File: src/rtl/sprite_move_ctrl.sv
// rtl/sprite_move_ctrl.sv - debounced direction keys move a sprite one step per frame during vsync
module sprite_move_ctrl #(
  parameter int DEB_CYCLES = 250000,
  parameter int STEP       = 2,
  parameter int X_MAX      = 639,
  parameter int Y_MAX      = 479,
  parameter int SPR_W      = 32,
  parameter int SPR_H      = 32,
  parameter int X_INIT     = 304,
  parameter int Y_INIT     = 224
) (
  input  logic       clock,
  input  logic       resetn,
  input  logic       up,
  input  logic       down,
  input  logic       left,
  input  logic       right,
  input  logic       vs,
  output logic [9:0] x_pos,
  output logic [9:0] y_pos,
  output logic [3:0] key_state,
  output logic       moving,
  output logic       frame_done
);

  localparam logic [10:0] X_LIM    = 11'(X_MAX - SPR_W + 1);
  localparam logic [10:0] Y_LIM    = 11'(Y_MAX - SPR_H + 1);
  localparam logic [10:0] STEP11   = 11'(STEP);
  localparam logic [17:0] DEB_LAST = 18'(DEB_CYCLES - 1);

  typedef enum logic [1:0] {WAIT, APPLY_X, APPLY_Y} state_t;

  state_t      state, state_d;
  logic [3:0]  key_s1, key_s2;
  logic        vs_s1, vs_s2, vs_prev;
  logic [17:0] deb_cnt [4];
  logic [3:0]  snap, snap_d;
  logic [9:0]  x_d, y_d;
  logic        x_moved, x_moved_d, moving_d, frame_done_d;
  logic        frame_start;

  assign frame_start = ~vs_s2 & vs_prev;

  // Saturating one-axis step; 11-bit math keeps both ends from wrapping.
  function automatic logic [9:0] axis_step(input logic [9:0] pos, input logic dec,
                                           input logic inc, input logic [10:0] lim);
    logic [10:0] p;
    logic [9:0]  r;
    p = {1'b0, pos};
    r = pos;
    if (dec && !inc)
      r = (p >= STEP11) ? 10'(p - STEP11) : 10'd0;
    else if (inc && !dec)
      r = (p + STEP11 > lim) ? lim[9:0] : 10'(p + STEP11);
    return r;
  endfunction

  always_ff @(posedge clock or negedge resetn) begin
    if (!resetn) begin
      key_s1  <= 4'hf;
      key_s2  <= 4'hf;
      vs_s1   <= 1'b1;
      vs_s2   <= 1'b1;
      vs_prev <= 1'b1;
    end else begin
      key_s1  <= {up, down, left, right};
      key_s2  <= key_s1;
      vs_s1   <= vs;
      vs_s2   <= vs_s1;
      vs_prev <= vs_s2;
    end
  end

  // key_state holds the accepted pressed flag; raw keys are active-low.
  always_ff @(posedge clock or negedge resetn) begin
    if (!resetn) begin
      key_state <= 4'h0;
      for (int i = 0; i < 4; i++) deb_cnt[i] <= '0;
    end else begin
      for (int i = 0; i < 4; i++) begin
        if (~key_s2[i] == key_state[i]) begin
          deb_cnt[i] <= '0;
        end else if (deb_cnt[i] == DEB_LAST) begin
          key_state[i] <= ~key_state[i];
          deb_cnt[i]   <= '0;
        end else begin
          deb_cnt[i] <= deb_cnt[i] + 18'd1;
        end
      end
    end
  end

  always_comb begin
    state_d      = state;
    snap_d       = snap;
    x_d          = x_pos;
    y_d          = y_pos;
    x_moved_d    = x_moved;
    moving_d     = moving;
    frame_done_d = 1'b0;
    case (state)
      WAIT: begin
        if (frame_start) begin
          snap_d  = key_state;
          state_d = APPLY_X;
        end
      end
      APPLY_X: begin
        x_d       = axis_step(x_pos, snap[1], snap[0], X_LIM);
        x_moved_d = (x_d != x_pos);
        state_d   = APPLY_Y;
      end
      APPLY_Y: begin
        y_d          = axis_step(y_pos, snap[3], snap[2], Y_LIM);
        moving_d     = x_moved | (y_d != y_pos);
        frame_done_d = 1'b1;
        state_d      = WAIT;
      end
      default: state_d = WAIT;
    endcase
  end

  always_ff @(posedge clock or negedge resetn) begin
    if (!resetn) begin
      state      <= WAIT;
      snap       <= 4'h0;
      x_pos      <= 10'(X_INIT);
      y_pos      <= 10'(Y_INIT);
      x_moved    <= 1'b0;
      moving     <= 1'b0;
      frame_done <= 1'b0;
    end else begin
      state      <= state_d;
      snap       <= snap_d;
      x_pos      <= x_d;
      y_pos      <= y_d;
      x_moved    <= x_moved_d;
      moving     <= moving_d;
      frame_done <= frame_done_d;
    end
  end

endmodule
File: config.mk
export PLATFORM = ihp-sg13g2
export DESIGN_NAME = sprite_move_ctrl
export DESIGN_NICKNAME = d
export VERILOG_FILES = /design/src/rtl/sprite_move_ctrl.sv
export SDC_FILE = /design/constraint.sdc
export NUM_CORES = 1
export LEC_CHECK = 0
export ABC_AREA = 1
export BUFFER_PORTS_ARGS = -buffer_cell sg13g2_buf_2
export CELL_PAD_IN_SITES_DETAIL_PLACEMENT = 0
export CELL_PAD_IN_SITES_GLOBAL_PLACEMENT = 1
export CORE_ASPECT_RATIO = 0.7
export CORE_MARGIN = 17
export CORE_UTILIZATION = 50
export DETAILED_ROUTE_END_ITERATION = 8
export GPL_TIMING_DRIVEN = 0
export HOLD_SLACK_MARGIN = 0.08
export PLACE_DENSITY = 0.87
export SYNTH_ARGS = -nofsm -noshare
export SYNTH_HDL_FRONTEND = slang
export SYNTH_SLANG_ARGS = --single-unit
File: constraint.sdc
create_clock -name clock -period 2.35 [get_ports clock]
set_input_delay 0.235 -clock clock [delete_from_list [all_inputs] [get_ports clock]]
set_output_delay 0.235 -clock clock [all_outputs]
set_load 0.01 [all_outputs]
**After elaboration in Yosys (flattened, before gate mapping)**

Index checks and enable logic that the tools add are counted.

- Add/sub/neg operators: 8
- Multipliers: 0
- Div/mod/pow operators: 0
- Magnitude comparators: 4
- Eq/ne operators: 13
- Shifts and indexed selects: 0
- Muxes and demuxes: 21
- Bitwise operators: 15
- Reduce and logical (&&, ||, !) cells: 14

Operator list:

| kind | number |
|---|---|
| $mux W18 | 8 |
| $mux W10 | 10 |
| $add A18 B1 Y18 const B | 4 |
| $eq A18 B18 Y1 const B | 4 |
| $add A10 B2 Y11 const B | 2 |
| $ge A10 B2 Y1 const B | 2 |
| $ne A10 B10 Y1 | 2 |
| $sub A10 B2 Y10 const B | 2 |
| $not A1 Y1 | 13 |
| $gt A11 B10 Y1 const B | 1 |
| $gt A11 B9 Y1 const B | 1 |
| $reduce_and A2 Y1 | 5 |
| $eq A1 B1 Y1 | 4 |
| $logic_and A1 B1 Y1 | 4 |
| $logic_not A1 Y1 | 4 |
| $pmux W2 S2 | 1 |
| $eq A2 B1 Y1 const B | 1 |
| $eq A2 B2 Y1 const B | 1 |
| $logic_not A2 Y1 | 1 |
| $mux W2 | 1 |
| $ne A2 B2 Y1 const B | 1 |
| $and A1 B1 Y1 | 1 |
| $mux W1 | 1 |
| $or A1 B1 Y1 | 1 |

- Register bits: 116
- Latch bits: 0
- RAM bits: 0
- ROM bits: 0
- Input port bits: 7
- Output and inout bits: 26
- Memories: 0

**Logic depth before layout (Yosys ltp)**

Gate-level depths: netlist of run 1.

- Depth in word-level cells: 8
- Gate-level depth with buffers: 18
- Depth with buffers taken out: 17

**Worst setup path after synthesis of run 1**

OpenSTA, ideal clock, no wires.

- Path type: register to register
- From: reg x_pos[1]
- To: reg x_moved
- Setup time: 118 ps
- Arrival time: 1332 ps
- Data required time: 2232 ps
- Path slack: 900 ps
- Cell stages (with the launch flop): 17
- Buffers on the path: 0
- Period minus slack after synthesis: 1450 ps
- Cells stage by stage: dfrbpq_1 nor2_2 nand2_1 nor2_2 nand2_1 nor3_2 nand2_1 nor2_2 nor2_2 o21ai_1 nand2_2 nand2_1 nand2_1 nor2_1 nand2_1 nor2b_1 nor2b_1

- Word-level cells in the longest chain between the ends: 7

RTL lines:

| item | line | RTL |
|---|---|---|
| start: declaration | 19 | `output logic [9:0] x_pos,` |
| start signal: assignment | 127 | `x_pos <= 10'(X_INIT);` |
| $add A10 B2 Y11 | 54 | `r = (p + STEP11 > lim) ? lim[9:0] : 10'(p + STEP11);` |
| $gt A11 B10 Y1 | 54 |  |
| $mux W10 | 54 |  |
| $mux W10 | 53 | `else if (inc && !dec)` |
| $mux W10 | 51 | `if (dec && !inc)` |
| $mux W10 | 101 | `case (state)` |
| $ne A10 B10 Y1 * | 110 | `x_moved_d = (x_d != x_pos);` |
| end signal: assignment | 137 | `x_moved <= x_moved_d;` |
| end: declaration | 39 | `logic x_moved, x_moved_d, moving_d, frame_done_d;` |

Mark *: on every way between the ends. The rest lies on a longest branch, timed or not. The select of a mux whose other input is x is not followed.
A chain may end at the register's enable or synchronous reset.

**Worst setup path after layout of run 1**

Ends and elaborated chain as after synthesis.

==> flow_summary.json, run 1 <==
{
  "cp_data_arrival_time_ns": 2.05,
  "wire_per_inst_microns": 22.3,
  "setup-violations-final": 0,
  "synth_top_area_share": 0.523,
  "finalWorstSetupSlack_ns": 0.543,
  "hold_violations": 0,
  "clockBufferDepth": 3,
  "netlist_instances": 729,
  "port_buffers": 32,
  "clkLatencyLatePin_ns": 0.36,
  "synthDistinctLibCells": 29,
  "cts_tree": "built",
  "end_kind": "register",
  "dp_cells": 795,
  "path_clk_slew_ns": 0.03,
  "max-cap-violations": 0,
  "cts_hold_buf": 5,
  "taps": 0,
  "post-dp-hpwl_mm": 14.0,
  "die_h_microns": 157,
  "reg2reg_from": "x_pos[1]",
  "leakagePower_nw": 601,
  "areaGrowthSynthToFinish_pct": 20.1,
  "yosysWarningCount": 1,
  "synthTopCellsByArea": "dfrbpq_1 52%, nor2_1 8.1%, nor3_1 5.8%, nand2_1 5.3%, inv_1 5.1%",
  "coreArea_sq_um": 21300,
  "fin_crit_ns": 1.81,
  "grt_max_degree": 17,
  "pre_cts_ws_ns": 0.594,
  "p_per_area_nw_per_um2": 488,
  "outcome": "finished, violations left",
  "reg2reg_depth": 14,
  "cts_setup_buffers": 0,
  "critPathMaxFanout": 8,
  "firstDrtPassIters": 4,
  "grt-ovfl-total": 0,
  "via_count": 5122,
  "routabilityCongestion": 0.465,
  "drt_first_iter_violations": 222,
  "relSlewSlack": 0.880,
  "hold_class": "reg -> reg",
  "vias_per_cell": 5.95,
  "min_path_cells": 0,
  "stdcell_count": 861,
  "post-route-period-util": 0.769,
  "post-synth-top-area-cell": "dfrbpq_1",
  "grt_antenna_before_repair": 0,
  "antenna_cells": 0,
  "worst_pin_slew_ns": 0.301,
  "ys_seq_elements": 116,
  "nNetsFinal": 858,
  "cts_resized": 0,
  "drc": 0,
  "setup_tns_ns": 0,
  "start_util": 0.512,
  "totalWireLength_mm": 19.2,
  "start_kind": "register",
  "violations": "max-fanout violations",
  "synth_seq_area_share": 0.523,
  "grt_usage": 0.0817,
  "dieArea_sq_um": 33100,
  "rsz0062_at_grt": "no",
  "slew_viol_final": 0,
  "hold_start": "key_s1[2]",
  "peakVddDrop_mv": 16.8,
  "grt_first_pass_wirelength_mm": 31.9,
  "io-pin-count": 33,
  "drive_gt1_frac": 0.173,
  "first_global_vias": 5227,
  "die_w_microns": 210,
  "finalPower_mw": 6.38,
  "ff2ff_setup_slack_ns": 0.54,
  "hold_path_end": "key_s2[2]",
  "clock.fmax_ghz": 0.553,
  "crit_required_ns": 2.59,
  "drv_fanout": 1,
  "syn_nets": 736,
  "cts_made_buffers": 49,
  "clock_sinks": 116,
  "r2r-end": "x_moved",
  "final.setup_skew_ns": 0.00965,
  "root_buffer": "buf_8",
  "holdWs_ns": 0.190,
  "cts-htree-levels": 5,
  "ant_nets": 0,
  "row_count": 32,
  "netlist_area_sq_um": 10900,
  "critical_path_class": "reg -> reg",
  "synth.avg_cell_area_sq_um": 14.9
}
==> sequential cells by signal, summed over array words and instances, names as in the netlist, 2 cells and up <==
signal and cells:
y_pos 10, deb_cnt 72, snap 4, key_s2 4, key_s1 4, state 2
x_pos 10, key_state 4
==> critical path: stages (launching register included) <==
cell and delay, ns:
dfrbpq_1 0.23, nor2_2 0.10, nand2_1 0.09, nor2_2 0.11, nand2_1 0.13, nor3_2 0.16, nand2_1 0.12, nor2_2 0.08
nor2_2 0.10, o21ai_1 0.08, nand2_1 0.14, xnor2_1 0.12, nor2_1 0.07, nor2b_1 0.12, nor2b_1 0.04
==> worst max path at each step <==
stage	start	end	slack, ns
2_1_floorplan	x_pos[1]	x_moved	0.90
3_3_place_gp	resetn	deb_cnt[70]	0.42
3_5_place_dp	x_pos[1]	x_moved	0.59
4_1_cts	x_pos[1]	x_moved	0.56
5_1_grt	x_pos[1]	x_moved	0.35
6_report	x_pos[1]	x_moved	0.54
==> layer usage <==
layer   wire length [microns]  vias up  part of all wire  global-route usage
Metal3                   8530      109              0.44               0.128
Metal5                      0        -                 0                   0
Metal1                      -     2688                 -                   -
Metal2                  10100     2325              0.52               0.209
Metal4                    585        0             0.031             0.00140
==> layout by cell type (no fill, tap or decap), types with 4 or more instances in the layout <==
master / instances
nand3_1: 30
a21oi_1: 30
inv_1: 113
buf_8: 33
nor2_1: 121
nand2_2: 28
nor2b_2: 19
nor4_1: 7
xnor2_1: 16
nand2b_1: 11
nor2_2: 9
buf_16: 16
nor2b_1: 9
xor2_1: 5
buf_2: 33
buf_1: 47
dfrbpq_1: 116
nor3_2: 4
o21ai_1: 33
nor3_1: 69
nand2_1: 79
dlygate4sd3_1: 5
nand4_1: 10
==> power breakdown <==
group	switching, mW	internal [mW]
combinational	0.397	0.262
clock	0.816	2.03
sequential	0.0638	2.81
==> stage by stage <==
stage,instance area (sq um),util
2_1_floorplan,10900,-
3_3_place_gp,11200,0.525
3_5_place_dp,11400,0.537
4_1_cts,13100,0.615
5_1_grt,13100,0.615
6_report,13100,0.615
==> final cells by class <==
class	instances	area (sq um)
clock inverters	12	65.3
inverters	105	582
plain buffers	15	118
clock buffers	49	1500
repair buffers	71	619
fillers	1074	8190
multi-input cells	493	4490
flip-flops and latches	116	5680
==> logic make-up after synthesis <==
| family | count (synthesis) | synth area share |
|---|---|---|
| XOR/XNOR | 21 | 0.0280 |
| AND/OR/NAND/NOR | 403 | 0.324 |
| flip-flops | 116 | 0.523 |
| buffers and inverters | 120 | 0.0644 |
| multiplexers | 3 | 0.00501 |
| AO/OA/AOI/OAI | 66 | 0.0557 |
==> cell usage after synthesis, drive strengths merged <==
cell type and n:
nor2 130, dfrbpq 116, nand2 107, inv 105, nor3 73, o21ai 33
a21oi 30, nand3 30, nor2b 28, xnor2 16, buf 15, nand2b 11
nand4 10, nor4 9, xor2 5, mux2 3, nand3b 3, a22oi 2
and2 2, a21o 1
Power figures use the tool's default switching activity.
==> run 2, diff against run 1 <==
CORE_UTILIZATION = 48   (was 50)
PLACE_DENSITY = 0.84   (was 0.87)
clock period = 1.8 ns   (was 2.35 ns; I/O delays follow)
==> run 2 against run 1 <==
Compared with the run above: the run ends with max-fanout violations, negative setup slack unresolved; routed wire length up 5.2%; total power rose by 31%; count of clock-buffer cells in the layout unchanged; sequential power up 31%; core utilization up 1.4 points; fmax fell by 0.85%; non-clock buffer count is 71 higher; sequential share of layout area fell by 1.8 points; cell count increased by 8.2%.
==> flow_summary.json, run 2 (synthesis gave the netlist of run 1 again) <==
{
  "largest_registers": "deb_cnt: 72 flops, x_pos: 10 flops, y_pos: 10 flops",
  "clock_sinks": 116,
  "nNetsFinal": 929,
  "clock.fmax_ghz": 0.549,
  "cp_cell_sequence": "nand3_1, buf_1, buf_1, buf_1, buf_1, buf_1, buf_1, buf_1, buf_1, buf_1, buf_1, buf_1, buf_1, buf_1, buf_1, buf_1, buf_1, buf_1, inv_1, nor2_1, nor3_2",
  "violations": "max-fanout violations, negative setup slack",
  "grt_first_pass_wirelength_mm": 31.2,
  "largest_reg_flops": 72,
  "grt_max_degree": 17,
  "drc": 0,
  "critPathMaxFanout": 3,
  "io-pin-count": 33,
  "drive_gt1_frac": 0.182,
  "path_clk_slew_ns": 0.03,
  "outcome": "finished, violations left",
  "cts-htree-levels": 5,
  "final_common_cell": "nor2_1",
  "layout_common_cells": "117 x nor2_1, 115 x buf_1, 113 x inv_1",
  "row_count": 32,
  "regMostFlops": "deb_cnt",
  "grt-ovfl-total": 0,
  "totalWireLength_mm": 20.2,
  "p_per_area_nw_per_um2": 613,
  "vias_per_cell": 5.78,
  "cp_data_arrival_time_ns": 2.05,
  "reg2reg_from": "deb_cnt[1]",
  "worst_pin_slew_ns": 0.312,
  "setup-violations-final": 1,
  "ant_nets": 0,
  "post-dp-hpwl_mm": 13.6,
  "stdcell_count": 932,
  "end_kind": "register",
  "firstDrtPassIters": 4,
  "cts_made_buffers": 49,
  "dp_cells": 794,
  "drt_first_iter_violations": 207,
  "fin_crit_ns": 1.82,
  "worst_path_most_repeated_cell": "buf_1",
  "crit_slowest_cell": "dfrbpq_1",
  "areaGrowthSynthToFinish_pct": 25.6,
  "leakagePower_nw": 599,
  "coreArea_sq_um": 21700,
  "crit_start": "deb_cnt[1]",
  "critPathMaxStageDelay_ns": 0.21,
  "critical_path_class": "reg -> reg",
  "taps": 0,
  "via_count": 5387,
  "rsz0062_at_grt": "yes",
  "finalWorstSetupSlack_ns": -0.0226,
  "antenna_cells": 0,
  "hold_violations": 0,
  "final.setup_skew_ns": 0.00692,
  "slew_viol_final": 0,
  "start_util": 0.501,
  "first_global_vias": 5258,
  "drv_fanout": 1,
  "relSlewSlack": 0.875,
  "finalPower_mw": 8.37,
  "die_w_microns": 214,
  "grt_antenna_before_repair": 0,
  "clockBufferDepth": 3,
  "peakVddDrop_mv": 16.5,
  "grt_usage": 0.0758,
  "die_h_microns": 160,
  "n_fill_cell": 1078,
  "fin_util": 0.629,
  "cts_tree": "built",
  "crit_required_ns": 2.03,
  "max-cap-violations": 0,
  "dieArea_sq_um": 34200,
  "routabilityCongestion": 0.449,
  "clkLatencyLatePin_ns": 0.36,
  "port_buffers": 32,
  "hold_class": "in -> async",
  "post-route-period-util": 1.01,
  "start_kind": "register",
  "wire_per_inst_microns": 21.6,
  "root_buffer": "buf_8"
}
-- run 2: what timing repair did --
action,4_1_cts,5_1_grt
setup endpoints to repair,0,11
hold buffers,5,0
resized for setup,0,21
setup buffers,0,72
hold endpoints to repair,5,0
-- run 2: critical path, delay by kind of cell (launching register included) --
family                 cells  cell delay (ns)
buffers and inverters     18             1.24
AND/OR/NAND/NOR            3             0.25
flip-flops                 1             0.21
-- run 2: area by class of cell --
type	count	area, sq um	area share
clock buffers	49	1500	0.110
clock inverters	12	65.3	0.00478
repair buffers	142	1150	0.0843
flip-flops and latches	116	5690	0.417
plain buffers	15	118	0.00864
multi-input cells	493	4540	0.333
inverters	105	582	0.0427
-- run 2: layer usage --
metal,up-vias,track usage,wire length [microns]
Metal1,2825,-,-
Metal5,-,0,29
Metal2,2448,0.177,10500
Metal4,2,0,503
Metal3,112,0.130,9100
-- run 2: path summary, 6_finish.rpt --
| kind | endpoint | cells after the start | slack, ns |
|---|---|---|---|
| max | deb_cnt[3] | 21 | -0.02 |
| min | deb_cnt[50] | 2 | 0.17 |
| max reg2reg | deb_cnt[3] | 21 | -0.02 |
| min reg2reg | key_s2[2] | 0 | 0.19 |
| max in group asynchronous | x_pos[2] | 4 | 0.93 |
| min in group clock | key_s2[2] | 0 | 0.19 |
-- run 2: power breakdown --
part	switching (mW)	internal, mW
clock network	1.06	2.65
logic	0.540	0.359
registers	0.0891	3.67
total	1.69	6.68
-- run 2: stage by stage --
stage                     area, sq um  TNS (ns)  worst slack [ns]  hold slack [ns]
after floorplan                 10900         0             0.350            0.184
after global routing            13700    -0.590            -0.159            0.149
after global placement          11200     -2.92           -0.0550            0.184
after CTS                       13100         0            0.0398            0.137
after detailed placement        11400         0            0.0464            0.187
final                           13700   -0.0226           -0.0226            0.169
==> run 3, diff against run 2 <==
TNS_END_PERCENT = 1   (was default)
==> run 3 against run 2 <==
Compared with the run above: critical path depth unchanged; cell area decreased by 0.35%; combinational power decreased by 1%; global-route usage unchanged; the run still ends with max-fanout violations, negative setup slack unresolved; routed wire length decreased by 0.63%; sequential cell count unchanged; critical endpoint unchanged; die area unchanged; register-to-register slack about the same; setup slack got worse by 0.0035 ns; critical path type unchanged.
==> flow_summary.json, run 3 (synthesis gave the netlist of run 1 again) <==
{
  "outcome": "finished, violations left",
  "violations": "max-fanout violations, negative setup slack",
  "clkLatencyLatePin_ns": 0.36,
  "finalWorstSetupSlack_ns": -0.0261,
  "dieArea_sq_um": 34200,
  "cp_cell_sequence": "nand3_1, buf_1, buf_1, buf_1, buf_1, buf_1, buf_1, buf_1, buf_1, buf_1, buf_1, buf_1, buf_1, buf_1, buf_1, buf_1, buf_1, buf_1, inv_1, nor2_1, nor3_2",
  "final_common_cell": "nor2_1",
  "holdWs_ns": 0.171,
  "cts-htree-levels": 5,
  "multi_input_area_sq_um": 4540,
  "grt_usage": 0.0758,
  "coreArea_sq_um": 21700,
  "post-dp-hpwl_mm": 13.6,
  "path_buf_inv": 18,
  "drt_first_iter_violations": 219,
  "pre_cts_ws_ns": 0.0464,
  "p_per_area_nw_per_um2": 614,
  "dp_cells": 794,
  "totalWireLength_mm": 20.0,
  "cp_top_family": "buffers and inverters",
  "start_kind": "register",
  "largest_reg_flops": 72,
  "worst_path_most_repeated_cell": "buf_1",
  "critical_path_class": "reg -> reg",
  "worst_pin_slew_ns": 0.310,
  "antenna_cells": 0,
  "r2r-end": "deb_cnt[3]",
  "grt_first_pass_wirelength_mm": 31.2,
  "root_buffer": "buf_8",
  "critPathMaxFanout": 3,
  "nNetsFinal": 923,
  "die_w_microns": 214,
  "grt-ovfl-total": 0,
  "clock_sinks": 116,
  "setup-violations-final": 1,
  "wire_per_inst_microns": 21.6,
  "vias_per_cell": 5.80,
  "slew_viol_final": 0,
  "stdcell_count": 926,
  "fin_util": 0.627,
  "crit_required_ns": 2.03,
  "reg2reg_from": "deb_cnt[1]",
  "hold_class": "in -> async",
  "reg2reg_depth": 21,
  "relSlewSlack": 0.876,
  "post-route-period-util": 1.01,
  "cts_tree": "built",
  "firstDrtPassIters": 5,
  "clock.fmax_ghz": 0.548,
  "via_count": 5372,
  "start_util": 0.501,
  "grt_max_degree": 17,
  "rsz0062_at_grt": "yes",
  "taps": 0,
  "regMostFlops": "deb_cnt",
  "die_h_microns": 160,
  "crit_slowest_cell": "dfrbpq_1",
  "io-pin-count": 33,
  "drv_fanout": 1,
  "drc": 0,
  "peakVddDrop_mv": 16.4,
  "leakagePower_nw": 602,
  "max-cap-violations": 0,
  "cts_made_buffers": 49,
  "row_count": 32,
  "hold_violations": 0,
  "ant_nets": 0,
  "final.setup_skew_ns": 0.00738,
  "routabilityCongestion": 0.449,
  "areaGrowthSynthToFinish_pct": 25.1,
  "cp_data_arrival_time_ns": 2.05,
  "layout_common_cells": "117 x nor2_1, 113 x inv_1, 113 x dfrbpq_1",
  "grt_antenna_before_repair": 0,
  "end_kind": "register",
  "drive_gt1_frac": 0.181,
  "regArea_sq_um": 5690,
  "fin_crit_ns": 1.83,
  "n_fill_cell": 1079,
  "critPathMaxStageDelay_ns": 0.21,
  "first_global_vias": 5258,
  "clockBufferDepth": 3,
  "path_clk_slew_ns": 0.03,
  "ff2ff_setup_slack_ns": -0.03,
  "port_buffers": 32,
  "setup_tns_ns": -0.0261,
  "largest_registers": "deb_cnt: 72 flops, x_pos: 10 flops, y_pos: 10 flops"
}
-- run 3: changes by cell type in the layout (fill, tap and decap cells not counted) --
cell	before	now
buf_1	115	109
dfrbpq_1	111	113
dfrbpq_2	5	3
-- run 3: metal layers --
layer / GRT usage / vias to the layer above / wire length, microns
Metal3: 0.130 / 120 / 9090
Metal5: 0 / - / 35
Metal4: 0 / 3 / 487
Metal2: 0.177 / 2435 / 10400
Metal1: - / 2814 / -
-- run 3: area by class of cell --
| cell class | instances | share of cell area |
|---|---|---|
| Buffer | 15 | 0.00867 |
| Multi-Input combinational cell | 493 | 0.334 |
| Clock inverter | 12 | 0.00480 |
| Sequential cell | 116 | 0.418 |
| Inverter | 105 | 0.0428 |
| Timing Repair Buffer | 136 | 0.0813 |
| Clock buffer | 49 | 0.111 |
-- run 3: metrics by stage --
stage	area [sq um]	power (mW)
after floorplan	10900	4.34
after global placement	11200	4.59
after detailed placement	11400	4.62
after CTS	13100	8.34
after global routing	13600	8.66
final	13600	8.36
-- run 3: report_power, final --
group,internal (mW),switching (mW)
Sequential,3.67,0.0894
Combinational,0.354,0.534
Clock,2.65,1.06
Total,6.67,1.68
-- run 3: timing repair --
action                     4_1_cts  5_1_grt
setup buffers                    0       66
hold buffers                     5        0
hold endpoints to repair         5        0
resized for setup                0       19
setup endpoints to repair        0       11
-- run 3: worst max path at each step --
stage / startpoint / to / slack [ns] / cells past startpoint
2_1_floorplan: x_pos[1] / x_moved / 0.35 / 16
3_3_place_gp: resetn / y_pos[9] / -0.05 / 1
3_5_place_dp: x_pos[2] / x_moved / 0.05 / 16
4_1_cts: x_pos[2] / x_moved / 0.04 / 16
5_1_grt: deb_cnt[1] / deb_cnt[3] / -0.16 / 21
6_report: deb_cnt[1] / deb_cnt[3] / -0.03 / 21
